`src/rtl/pwalk_mem_port_if.sv`:
```
// Walker request/response and L1 read-port signals between the page-table walker
// environment and the memory-side responder.
interface pwalk_mem_port_if;
  logic         except;
  logic         req_bus;
  logic         mOp_en;
  logic [8:0]   mOp_register;
  logic [35:0]  mOp_addrEven;
  logic [35:0]  mOp_addrOdd;
  logic [4:0]   mOp_bank0;
  logic         mOp_odd;
  logic         bus_hold;
  logic         cache_req;
  logic [39:0]  cache_addr;
  logic         cache_gnt;
  logic         cache_rsp_vld;
  logic         cache_rsp_hit;
  logic [127:0] cache_rsp_data;
  logic         FUHit;
  logic [8:0]   FUreg;
  logic [127:0] data_out;

  modport master (
    output except, req_bus, mOp_en, mOp_register, mOp_addrEven, mOp_addrOdd,
           mOp_bank0, mOp_odd, cache_gnt, cache_rsp_vld, cache_rsp_hit, cache_rsp_data,
    input  bus_hold, cache_req, cache_addr, FUHit, FUreg, data_out
  );

  modport slave (
    input  except, req_bus, mOp_en, mOp_register, mOp_addrEven, mOp_addrOdd,
           mOp_bank0, mOp_odd, cache_gnt, cache_rsp_vld, cache_rsp_hit, cache_rsp_data,
    output bus_hold, cache_req, cache_addr, FUHit, FUreg, data_out
  );
endinterface

```
`src/rtl/pwalk_mem_port.sv`:
```
// Memory-side responder for page-table walker reads: one outstanding read, forwarded to
// the L1 read port with miss backoff/retry, answered with a one-cycle FUHit strobe.
module pwalk_mem_port #(
  parameter logic [8:0] WALK_REG  = 9'h1fc,
  parameter int         RETRY_DLY = 4,
  parameter int         MAX_RETRY = 8
) (
  input  logic             clk,
  input  logic             rst,
  pwalk_mem_port_if.slave  bus
);

  localparam logic [3:0] RETRY_DLY_C = 4'(RETRY_DLY);
  localparam logic [3:0] MAX_RETRY_C = 4'(MAX_RETRY);

  typedef enum logic [2:0] {IDLE, REQ, WAIT, BACKOFF, RESP} state_t;

  state_t      state;
  state_t      state_n;
  logic [3:0]  retry_cnt;
  logic [3:0]  retry_nxt;
  logic [3:0]  bo_cnt;
  logic        drop_pend;
  logic [8:0]  tag_q;
  logic        accept;
  logic        abort_inflight;
  logic [43:0] pa;

  assign pa = {bus.mOp_odd ? bus.mOp_addrOdd : bus.mOp_addrEven,
               bus.mOp_odd, bus.mOp_bank0, 2'b00};
  assign retry_nxt = retry_cnt + 4'd1;

  assign accept = (state == IDLE) && bus.req_bus && bus.mOp_en &&
                  (bus.mOp_register == WALK_REG) && !bus.except && !drop_pend;

  // A read the cache has already taken must have its response swallowed later; a
  // response arriving in the abort cycle itself is the one we would have waited for.
  assign abort_inflight = bus.except &&
                          (((state == WAIT) && !bus.cache_rsp_vld) ||
                           ((state == REQ) && bus.cache_gnt));

  assign bus.cache_req = (state == REQ);
  assign bus.FUHit     = (state == RESP);
  assign bus.bus_hold  = (state != IDLE) || drop_pend;

  always_comb begin
    state_n = state;
    if (bus.except) begin
      state_n = IDLE;
    end else begin
      case (state)
        IDLE:    if (accept) state_n = REQ;
        REQ:     if (bus.cache_gnt) state_n = WAIT;
        WAIT: begin
          if (bus.cache_rsp_vld) begin
            if (bus.cache_rsp_hit || (retry_nxt == MAX_RETRY_C)) state_n = RESP;
            else                                                   state_n = BACKOFF;
          end
        end
        BACKOFF: if (bo_cnt == 4'd1) state_n = REQ;
        RESP:    state_n = IDLE;
        default: state_n = IDLE;
      endcase
    end
  end

  always_ff @(posedge clk) begin
    if (rst) begin
      state          <= IDLE;
      retry_cnt      <= 4'd0;
      bo_cnt         <= 4'd0;
      drop_pend      <= 1'b0;
      tag_q          <= 9'd0;
      bus.cache_addr <= 40'd0;
      bus.FUreg      <= 9'd0;
      bus.data_out   <= 128'd0;
    end else begin
      state <= state_n;
      if (drop_pend && bus.cache_rsp_vld) drop_pend <= 1'b0;
      else if (abort_inflight)            drop_pend <= 1'b1;

      if (bus.except) begin
        retry_cnt <= 4'd0;
        bo_cnt    <= 4'd0;
      end else begin
        case (state)
          IDLE: begin
            if (accept) begin
              bus.cache_addr <= pa[43:4];
              tag_q          <= bus.mOp_register;
              retry_cnt      <= 4'd0;
            end
          end
          WAIT: begin
            if (bus.cache_rsp_vld) begin
              if (bus.cache_rsp_hit) begin
                bus.data_out <= bus.cache_rsp_data;
                bus.FUreg    <= tag_q;
              end else begin
                retry_cnt <= retry_nxt;
                // Exhausted retries answer with zero data so the walker faults the page.
                if (retry_nxt == MAX_RETRY_C) begin
                  bus.data_out <= 128'd0;
                  bus.FUreg    <= tag_q;
                end else begin
                  bo_cnt <= RETRY_DLY_C;
                end
              end
            end
          end
          BACKOFF: bo_cnt <= bo_cnt - 4'd1;
          default: ;
        endcase
      end
    end
  end

  stray_rsp_chk: assert property (@(posedge clk) disable iff (rst)
    bus.cache_rsp_vld |-> ((state == WAIT) || drop_pend));

endmodule

```
`src/flat_wrapper.sv`:
```
// flat-port wrapper written by rule: the top's interface ports become plain ports
module pwalk_mem_port_flat 
#(
  parameter logic [8:0] WALK_REG  = 9'h1fc,
  parameter int         RETRY_DLY = 4,
  parameter int         MAX_RETRY = 8
)
  (clk, rst, bus_except, bus_req_bus, bus_mOp_en, bus_mOp_register, bus_mOp_addrEven, bus_mOp_addrOdd, bus_mOp_bank0, bus_mOp_odd, bus_cache_gnt, bus_cache_rsp_vld, bus_cache_rsp_hit, bus_cache_rsp_data, bus_bus_hold, bus_cache_req, bus_cache_addr, bus_FUHit, bus_FUreg, bus_data_out);
  pwalk_mem_port_if bus_i ();
  input  logic clk;
  input  logic rst;
  input wire logic [$bits(bus_i.except)-1:0] bus_except;
  input wire logic [$bits(bus_i.req_bus)-1:0] bus_req_bus;
  input wire logic [$bits(bus_i.mOp_en)-1:0] bus_mOp_en;
  input wire logic [$bits(bus_i.mOp_register)-1:0] bus_mOp_register;
  input wire logic [$bits(bus_i.mOp_addrEven)-1:0] bus_mOp_addrEven;
  input wire logic [$bits(bus_i.mOp_addrOdd)-1:0] bus_mOp_addrOdd;
  input wire logic [$bits(bus_i.mOp_bank0)-1:0] bus_mOp_bank0;
  input wire logic [$bits(bus_i.mOp_odd)-1:0] bus_mOp_odd;
  input wire logic [$bits(bus_i.cache_gnt)-1:0] bus_cache_gnt;
  input wire logic [$bits(bus_i.cache_rsp_vld)-1:0] bus_cache_rsp_vld;
  input wire logic [$bits(bus_i.cache_rsp_hit)-1:0] bus_cache_rsp_hit;
  input wire logic [$bits(bus_i.cache_rsp_data)-1:0] bus_cache_rsp_data;
  output wire logic [$bits(bus_i.bus_hold)-1:0] bus_bus_hold;
  output wire logic [$bits(bus_i.cache_req)-1:0] bus_cache_req;
  output wire logic [$bits(bus_i.cache_addr)-1:0] bus_cache_addr;
  output wire logic [$bits(bus_i.FUHit)-1:0] bus_FUHit;
  output wire logic [$bits(bus_i.FUreg)-1:0] bus_FUreg;
  output wire logic [$bits(bus_i.data_out)-1:0] bus_data_out;
  assign bus_i.except = bus_except;
  assign bus_i.req_bus = bus_req_bus;
  assign bus_i.mOp_en = bus_mOp_en;
  assign bus_i.mOp_register = bus_mOp_register;
  assign bus_i.mOp_addrEven = bus_mOp_addrEven;
  assign bus_i.mOp_addrOdd = bus_mOp_addrOdd;
  assign bus_i.mOp_bank0 = bus_mOp_bank0;
  assign bus_i.mOp_odd = bus_mOp_odd;
  assign bus_i.cache_gnt = bus_cache_gnt;
  assign bus_i.cache_rsp_vld = bus_cache_rsp_vld;
  assign bus_i.cache_rsp_hit = bus_cache_rsp_hit;
  assign bus_i.cache_rsp_data = bus_cache_rsp_data;
  assign bus_bus_hold = bus_i.bus_hold;
  assign bus_cache_req = bus_i.cache_req;
  assign bus_cache_addr = bus_i.cache_addr;
  assign bus_FUHit = bus_i.FUHit;
  assign bus_FUreg = bus_i.FUreg;
  assign bus_data_out = bus_i.data_out;
  pwalk_mem_port #(.WALK_REG(WALK_REG), .RETRY_DLY(RETRY_DLY), .MAX_RETRY(MAX_RETRY)) u_core (.clk(clk), .rst(rst), .bus(bus_i));
endmodule
```
`config.mk`:
```
export PLATFORM = ihp-sg13g2
export DESIGN_NAME = pwalk_mem_port_flat
export DESIGN_NICKNAME = d
export VERILOG_FILES = /design/src/rtl/pwalk_mem_port_if.sv /design/src/rtl/pwalk_mem_port.sv /design/src/flat_wrapper.sv
export SDC_FILE = /design/constraint.sdc
export NUM_CORES = 1
export LEC_CHECK = 0
export BUFFER_PORTS_ARGS = -buffer_cell sg13g2_buf_2
export CORE_MARGIN = 20
export CORE_UTILIZATION = 54
export DETAILED_ROUTE_END_ITERATION = 8
export PLACE_DENSITY = 0.87
export SYNTH_ARGS = -nofsm -noshare
export SYNTH_HDL_FRONTEND = slang
export SYNTH_SLANG_ARGS = --single-unit
```
`constraint.sdc`:
```
create_clock -name clk -period 3.3 [get_ports clk]
set_clock_uncertainty 0.15 [all_clocks]
set_input_delay 0.825 -clock clk [delete_from_list [all_inputs] [get_ports clk]]
set_output_delay 0.825 -clock clk [all_outputs]
set_load 0.05 [all_outputs]
```
==> impl_metrics.py, run 1 <==
metrics = {
    "clock_network": {
        "clkLatencyLatePin_ns": 0.37,
        "htree_levels": 5,
        "cts_tree": "done",
        "root_buffer": "buf_8",
        "cts_sinks": 198,
        "cts_inserted_buffers": 49,
        "cts-resized-gates": 0,
        "clk_pin_slew_ns": 0.03,
        "holdBufCountCts": 0,
        "cts_setup_buffers": 0,
        "cts_buffer_depth": 3,
    },
    "hold_path": {
        "hp-start": "u_core.tag_q[0]$_SDFFE_PP0P_",
        "hp-class": "flop to flop",
        "min_path_cells": 1,
        "holdPathEnd": "u_core.tag_q[0]$_SDFFE_PP0P_",
    },
    "timing": {
        "fin_ws_ns": 1.12,
        "max_freq_mhz": 458,
        "hold_viol": 0,
        "max_slew_margin": 0.808,
        "rsz0062_at_grt": "no",
        "finalCritPeriodShare": 0.661,
        "setup_viol": 0,
        "finalSetupTns_ns": 0,
        "finalCriticalPeriod_ns": 2.18,
        "worst_pin_slew_ns": 0.481,
        "slew_viol_final": 0,
        "drv_fanout": 1,
        "whs_ns": 0.124,
    },
    "worst_setup_path": {
        "cp_max_fo": 8,
        "path_class": "flop to primary output",
        "r2r-end": "u_core.bus.data_out[29]$_SDFFE_PP0P_",
        "start_kind": "flop",
        "cp.arrival_ns": 1.21,
        "r2r_setup_slack_ns": 1.32,
        "cp-end-kind": "primary output",
        "crit_start": "u_core.state[1]$_SDFFE_PP0P_",
        "rr_worst_depth": 7,
        "critPathRequiredTime_ns": 2.32,
        "reg2reg_from": "u_core.state[1]$_SDFFE_PP0P_",
    },
    "placement": {
        "globalplace.congestion": 0.627,
        "place_ws_ns": 0.822,
        "hpwlAfterDp_um": 35600,
        "dp_cells": 1599,
        "dpl-instance-area_sq_mm": 0.0221,
        "portBuffers": 400,
    },
    "power": {
        "peakVddDrop_mv": 2.39,
        "p_leak_nw": 625,
        "p_per_area_mw_per_mm2": 238,
        "fin_total_pwr_mw": 5.63,
    },
    "global_routing": {
        "antenna_found_initial": 0,
        "grt_first_pass_wirelength_um": 66400,
        "grt_max_degree": 17,
        "grt.total_usage": 0.122,
        "grt-ovfl-total": 0,
        "first_global_vias": 9006,
    },
    "route": {
        "wirelength_um": 44700,
        "ant_nets": 0,
        "drt_first_pass_iters": 5,
        "dr_total_vias": 8975,
        "drc": 0,
        "drt_iter0_drc": 457,
        "wire_per_inst_um": 27.0,
        "vias_per_cell": 5.43,
    },
    "logic_synthesis": {
        "synth_cells": 968,
        "syn_area_per_cell_sq_um": 17.7,
        "synth_area_sq_mm": 0.0171,
        "synthFlopType": "dfrbpq_1",
        "yosys.area.top_type_share": 0.568,
        "yosysWarnings": 1,
        "synthTopCellsByCount": "dfrbpq_1, nand2_1, a21oi_1",
        "yosysTopAreaCell": "dfrbpq_1",
        "netlist-cell-type-count": 31,
        "synth.ff_latch_count": 198,
        "yosysMostFrequentCell": "dfrbpq_1",
        "ys_seq_area_frac": 0.568,
        "synthTopCellsByArea": "dfrbpq_1, a21oi_1, nand3_1, nand2_1, mux2_1",
    },
    "finish": {
        "fin_cells": 1654,
        "finish.utilization": 0.766,
        "stdcell_area_sq_mm": 0.0236,
        "drive_gt1_frac": 0.312,
        "num_antenna_cells": 0,
        "fin_nets": 1873,
        "synthToLayoutAreaGrowth_pct": 38.4,
    },
    "outcome": {
        "status": "complete, but fails checks",
        "violations": "max-fanout violations",
    },
    "floorplan": {
        "dieArea_sq_mm": 0.0475,
        "die_h_um": 218,
        "taps": 0,
        "boundaryPins": 403,
        "die-width_um": 218,
        "start_util": 0.553,
        "core_area_sq_mm": 0.0309,
        "rows": 46,
    },
    "flow_run": {
        "maxCapViolations": 0,
    },
}
## final cells by class
class,instances,area [sq um]
Tie cell,198,1440
Clock buffer,49,1500
Sequential cell,198,9700
Multi-Input combinational cell,666,6370
Timing Repair Buffer,522,4520
Fill cell,1242,7240
Clock inverter,6,32.7
Inverter,15,81.6
## per-layer routing
layer,vias up,track usage,wire [um],part of all wire
Metal3,268,0.193,20200,0.45
Metal1,4622,-,-,-
Metal5,-,0,0,0
Metal4,0,0.00463,2020,0.045
Metal2,4085,0.304,22500,0.50
## state kept, by name, summed over array words and instances (netlist names)
register               cells
u_core.bus.cache_addr     40
u_core.drop_pend           1
u_core.state               3
u_core.retry_cnt           4
u_core.bus.FUreg           9
u_core.tag_q               9
u_core.bus.data_out      128
u_core.bo_cnt              4
## logic make-up after synthesis
kind of cell	count (synthesis)	share of synthesized area
simple gates	459	0.241
flops	198	0.568
compound gates	170	0.0927
buf+inv	103	0.0593
mux	37	0.0393
other cells	1	0.000425
## worst max-delay path: stages (launching register included)
cell and delay (ns):
dfrbpq_1 0.19, buf_1 0.15, nand2b_1 0.12, nor2_1 0.17, buf_2 0.20
## worst max path at each step
stage	endpoint	slack, ns
floorplan	u_core.bus.cache_addr[33]$_SDFFE_PP0P_	1.30
global placement	u_core.bus.cache_addr[27]$_SDFFE_PP0P_	0.87
detailed placement	u_core.bus.cache_addr[31]$_SDFFE_PP0P_	0.82
CTS	bus_cache_req	1.11
global route	bus_cache_req	1.04
finish	bus_cache_req	1.12
## power breakdown
| part | switching [mW] | internal (mW) |
|---|---|---|
| Sequential | 0.0000720 | 3.25 |
| Combinational | 0.110 | 0.0989 |
| Clock | 0.724 | 1.44 |
| Total | 0.834 | 4.79 |
## cells in the final DEF, fill, tap and decap left out, types with 37 or more instances in the layout
cell type / Yosys / final
buf_2: 20 / 403
dfrbpq_1: 198 / 198
tiehi: 1 / 198
nand2_1: 157 / 157
a21oi_1: 155 / 155
nand3_1: 136 / 136
buf_1: 44 / 119
nor2_1: 73 / 73
mux2_1: 37 / 37
nor3_2: 37 / 37
Power figures use the tool's default switching activity.
==> run 2, diff against run 1 <==
CORE_UTILIZATION = 45   (was 54)
PLACE_DENSITY = 0.77   (was 0.87)
clock period = 2 ns   (was 3.3 ns; I/O delays follow)
==> impl_metrics.py, run 2 (synthesis results as in run 1) <==
metrics = {
    "outcome": {
        "status": "complete, but fails checks",
        "violations": "max-fanout violations",
    },
    "route": {
        "ant_nets": 0,
        "metal3_length_um": 20300,
        "drt_first_pass_iters": 4,
        "dr_total_vias": 8722,
        "vias_per_cell": 5.22,
        "wire_per_inst_um": 26.5,
        "drt_iter0_drc": 462,
        "wirelength_um": 44300,
        "drt-metal2-wl_um": 22700,
        "drc": 0,
        "metal4_wirelength_um": 1320,
    },
    "placement": {
        "portBuffers": 400,
        "dpl-instance-area_sq_mm": 0.0223,
        "globalplace.congestion": 0.619,
        "hpwlAfterDp_um": 36800,
    },
    "worst_setup_path": {
        "start_kind": "flop",
        "critPathBufInv": 2,
        "cpPeakStageDelay_ns": 0.22,
        "r2r-end": "u_core.bus.data_out[115]$_SDFFE_PP0P_",
        "cp-end-kind": "primary output",
        "path_cells": "buf_1, nand2b_1, nor2_1, buf_2",
        "path_class": "flop to primary output",
        "cp_slowest_cell": "dfrbpq_1",
        "rr_worst_depth": 9,
        "critPathRequiredTime_ns": 1.35,
        "reg2reg_from": "u_core.state[2]$_SDFFE_PP0P_",
        "cp_max_fo": 6,
        "cp.arrival_ns": 1.20,
        "crit_family": "buffers and inverters",
        "r2r_setup_slack_ns": 0.33,
    },
    "floorplan": {
        "start_util": 0.465,
        "rows": 50,
        "die_h_um": 235,
        "boundaryPins": 403,
        "core_area_sq_mm": 0.0367,
        "taps": 0,
        "dieArea_sq_mm": 0.0552,
        "die-width_um": 235,
    },
    "clock_network": {
        "htree_levels": 5,
        "cts_buffer_depth": 3,
        "cts_sinks": 198,
        "cts_inserted_buffers": 49,
        "cts_tree": "done",
        "clkLatencyLatePin_ns": 0.37,
        "holdBufCountCts": 0,
        "cts-resized-gates": 0,
        "root_buffer": "buf_8",
        "cts_setup_buffers": 0,
        "clk_pin_slew_ns": 0.03,
    },
    "timing": {
        "max_slew_margin": 0.887,
        "drv_fanout": 1,
        "finalCriticalPeriod_ns": 1.85,
        "slew_viol_final": 0,
        "finalCritPeriodShare": 0.923,
        "hold_viol": 0,
        "worst_pin_slew_ns": 0.283,
        "finalSetupTns_ns": 0,
        "max_freq_mhz": 541,
        "setup_viol": 0,
        "rsz0062_at_grt": "no",
    },
    "power": {
        "p_leak_nw": 955,
        "switching_share": 0.149,
        "p_clk_frac": 0.386,
        "power_frac_seq": 0.577,
        "intPower_mw": 7.91,
        "combPwrFrac": 0.037,
        "p_sw_mw": 1.38,
        "peakVddDrop_mv": 12.2,
        "p_per_area_mw_per_mm2": 389,
    },
    "hold_path": {
        "hp-class": "flop to flop",
        "min_path_cells": 1,
        "hp-start": "u_core.tag_q[1]$_SDFFE_PP0P_",
        "holdPathEnd": "u_core.tag_q[1]$_SDFFE_PP0P_",
    },
    "finish": {
        "top_register": "u_core.bus.data_out",
        "largest_register_ffs": 128,
        "synthToLayoutAreaGrowth_pct": 39.7,
        "reg.largest.list": "u_core.bus.data_out: 128 flops, u_core.bus.cache_addr: 40 flops",
        "layout_commonest_cell": "buf_2",
        "stdcell_area_sq_mm": 0.0239,
        "num_antenna_cells": 0,
        "drive_gt1_frac": 0.322,
        "final_cell_mix": "buf_2, dfrbpq_1, tiehi",
        "fin_nets": 1890,
    },
    "global_routing": {
        "grt.total_usage": 0.104,
        "first_global_vias": 9205,
        "grt_first_pass_wirelength_um": 65900,
        "antenna_found_initial": 0,
        "grt-ovfl-total": 0,
        "grt_max_degree": 17,
    },
    "flow_run": {
        "maxCapViolations": 0,
    },
}
run 2: power groups by stage:
stage	sequential, mW	combinational [mW]	clock (mW)
final	5.36	0.347	3.59
after global routing	5.36	0.381	3.79
after CTS	5.36	0.337	3.63
after detailed placement	5.41	0.336	0
after global placement	5.41	0.331	0
after floorplan	5.41	0.149	0
run 2: worst max path at each step:
stage                            startpoint                                     end  slack, ns  cells past startpoint
6_report       u_core.state[1]$_SDFFE_PP0P_                           bus_cache_req       0.15                      4
5_1_grt        u_core.state[1]$_SDFFE_PP0P_                           bus_cache_req       0.02                      4
4_1_cts        u_core.state[1]$_SDFFE_PP0P_                           bus_cache_req       0.14                      4
3_5_place_dp                     bus_mOp_en  u_core.bus.cache_addr[39]$_SDFFE_PP0P_       0.11                      7
3_3_place_gp                     bus_mOp_en  u_core.bus.cache_addr[39]$_SDFFE_PP0P_       0.14                      7
2_1_floorplan                    bus_mOp_en  u_core.bus.cache_addr[33]$_SDFFE_PP0P_       0.32                      6
run 2: area by class of cell:
type	count	area [sq um]
flip-flops and latches	198	9700
repair buffers	539	4750
fillers	1820	12900
multi-input cells	666	6370
clock inverters	6	32.7
inverters	15	81.6
tie cells	198	1440
clock buffers	49	1500
run 2: layer usage:
metal / global-route usage / share of wire / vias up
Metal5: 0 / 0 / -
Metal4: 0.00270 / 0.030 / 0
Metal3: 0.168 / 0.46 / 143
Metal2: 0.256 / 0.51 / 3932
Metal1: - / - / 4647
run 2: worst reg2reg max path, stage delays in order, from the launching register on:
cell      delay, ns
dfrbpq_1       0.23
nor2_1         0.12
nand2_1        0.12
nor4_2         0.17
buf_8          0.13
buf_4          0.12
buf_2          0.11
buf_1          0.18
nand3_1        0.12
a21oi_1        0.09
run 2: stage by stage:
step | power (mW) | utilization | cells | hold slack [ns] | worst slack [ns]
detailed placement | 5.75 | 0.608 | 1616 | 0.119 | 0.112
finish | 9.29 | 0.650 | 1671 | 0.122 | 0.153
floorplan | 5.56 | - | 1165 | 0.105 | 0.325
global placement | 5.74 | 0.608 | 1615 | 0.116 | 0.139
global route | 9.53 | 0.650 | 1671 | 0.122 | 0.0216
CTS | 9.33 | 0.650 | 1671 | 0.127 | 0.142
==> run 3, diff against run 2 <==
CORE_ASPECT_RATIO = 1.75   (was not set)
==> impl_metrics.py, run 3 (synthesis results as in run 1) <==
metrics = {
    "finish": {
        "layout_commonest_cell": "buf_2",
        "final_cell_mix": "buf_2, dfrbpq_1, tiehi",
        "synthToLayoutAreaGrowth_pct": 40.2,
        "num_antenna_cells": 0,
        "reg.largest.list": "u_core.bus.data_out: 128 flops, u_core.bus.cache_addr: 40 flops",
        "drive_gt1_frac": 0.325,
        "fillCellCount": 1874,
        "final-seq-area_sq_mm": 0.00970,
        "multiInputGateArea_sq_mm": 0.00637,
        "top_register": "u_core.bus.data_out",
        "largest_register_ffs": 128,
        "fin_nets": 1888,
        "finish.utilization": 0.644,
        "stdcell_area_sq_mm": 0.0240,
        "fin_cells": 1669,
    },
    "timing": {
        "setup_viol": 0,
        "max_slew_margin": 0.878,
        "finalCritPeriodShare": 0.917,
        "fin_ws_ns": 0.167,
        "finalCriticalPeriod_ns": 1.83,
        "finalSetupTns_ns": 0,
        "whs_ns": 0.125,
        "rsz0062_at_grt": "no",
        "slew_viol_final": 0,
        "max_freq_mhz": 545,
        "drv_fanout": 1,
        "hold_viol": 0,
        "worst_pin_slew_ns": 0.305,
    },
    "route": {
        "wire_per_inst_um": 26.7,
        "wirelength_um": 44500,
        "dr_total_vias": 8898,
        "drc": 0,
        "vias_per_cell": 5.33,
        "drt_iter0_drc": 516,
        "ant_nets": 0,
        "drt_first_pass_iters": 5,
    },
    "global_routing": {
        "first_global_vias": 9033,
        "grt_max_degree": 17,
        "grt-ovfl-total": 0,
        "grt_first_pass_wirelength_um": 66500,
        "antenna_found_initial": 0,
        "grt.total_usage": 0.106,
    },
    "placement": {
        "place_ws_ns": -0.0211,
        "dpl-instance-area_sq_mm": 0.0224,
        "dp_cells": 1614,
        "hpwlAfterDp_um": 37000,
        "portBuffers": 400,
        "globalplace.congestion": 0.659,
    },
    "outcome": {
        "violations": "max-fanout violations",
        "status": "complete, but fails checks",
    },
    "floorplan": {
        "start_util": 0.459,
        "die-width_um": 187,
        "taps": 0,
        "rows": 67,
        "boundaryPins": 403,
        "die_h_um": 298,
        "core_area_sq_mm": 0.0372,
        "dieArea_sq_mm": 0.0558,
    },
    "hold_path": {
        "hp-class": "flop to flop",
        "hp-start": "u_core.tag_q[1]$_SDFFE_PP0P_",
    },
    "power": {
        "peakVddDrop_mv": 8.87,
        "p_per_area_mw_per_mm2": 388,
        "p_leak_nw": 976,
        "fin_total_pwr_mw": 9.29,
    },
    "worst_setup_path": {
        "critPathRequiredTime_ns": 1.35,
        "reg2reg_from": "u_core.retry_cnt[2]$_SDFFE_PP0P_",
        "start_kind": "flop",
        "path_class": "flop to primary output",
        "cp.arrival_ns": 1.18,
        "cp_max_fo": 8,
        "cp-end-kind": "primary output",
        "crit_start": "u_core.state[0]$_SDFFE_PP0P_",
    },
    "clock_network": {
        "cts-resized-gates": 0,
        "cts_inserted_buffers": 49,
        "cts_tree": "done",
        "cts_setup_buffers": 0,
        "clkLatencyLatePin_ns": 0.38,
        "holdBufCountCts": 0,
        "cts_buffer_depth": 3,
        "root_buffer": "buf_8",
        "clk_pin_slew_ns": 0.03,
        "cts_sinks": 198,
        "htree_levels": 5,
    },
    "flow_run": {
        "maxCapViolations": 0,
    },
}
[run 3: metal layers]
metal	global-route usage	up-vias	routed length, um
Metal2	0.256	4057	21900
Metal4	0.00471	0	1670
Metal3	0.173	192	21000
Metal1	-	4649	-
Metal5	0	-	0
[run 3: report_power, final]
part | internal (mW) | switching (mW)
sequential | 5.36 | 0.000118
combinational | 0.165 | 0.182
clock | 2.38 | 1.20
total | 7.91 | 1.38
[run 3: critical path, cell delays in order (launching register included)]
cell,delay [ns]
dfrbpq_1,0.18
buf_1,0.16
nand2b_1,0.10
nor2_1,0.16
buf_2,0.20
[run 3: layout make-up]
class / count / share of cell area
clock inverters: 6 / 0.00136
flip-flops and latches: 198 / 0.405
multi-input cells: 666 / 0.266
clock buffers: 49 / 0.0628
inverters: 15 / 0.00341
repair buffers: 537 / 0.202
tie cells: 198 / 0.0600
[run 3: worst paths after layout]
path                                                        endpoint  slack (ns)  cells past startpoint
worst max-delay path                                   bus_cache_req        0.17                      4
worst min register to register          u_core.tag_q[1]$_SDFFE_PP0P_        0.12                      1
worst min-delay path                    u_core.tag_q[1]$_SDFFE_PP0P_        0.12                      1
worst max register to register  u_core.bus.data_out[48]$_SDFFE_PP0P_        0.18                      9
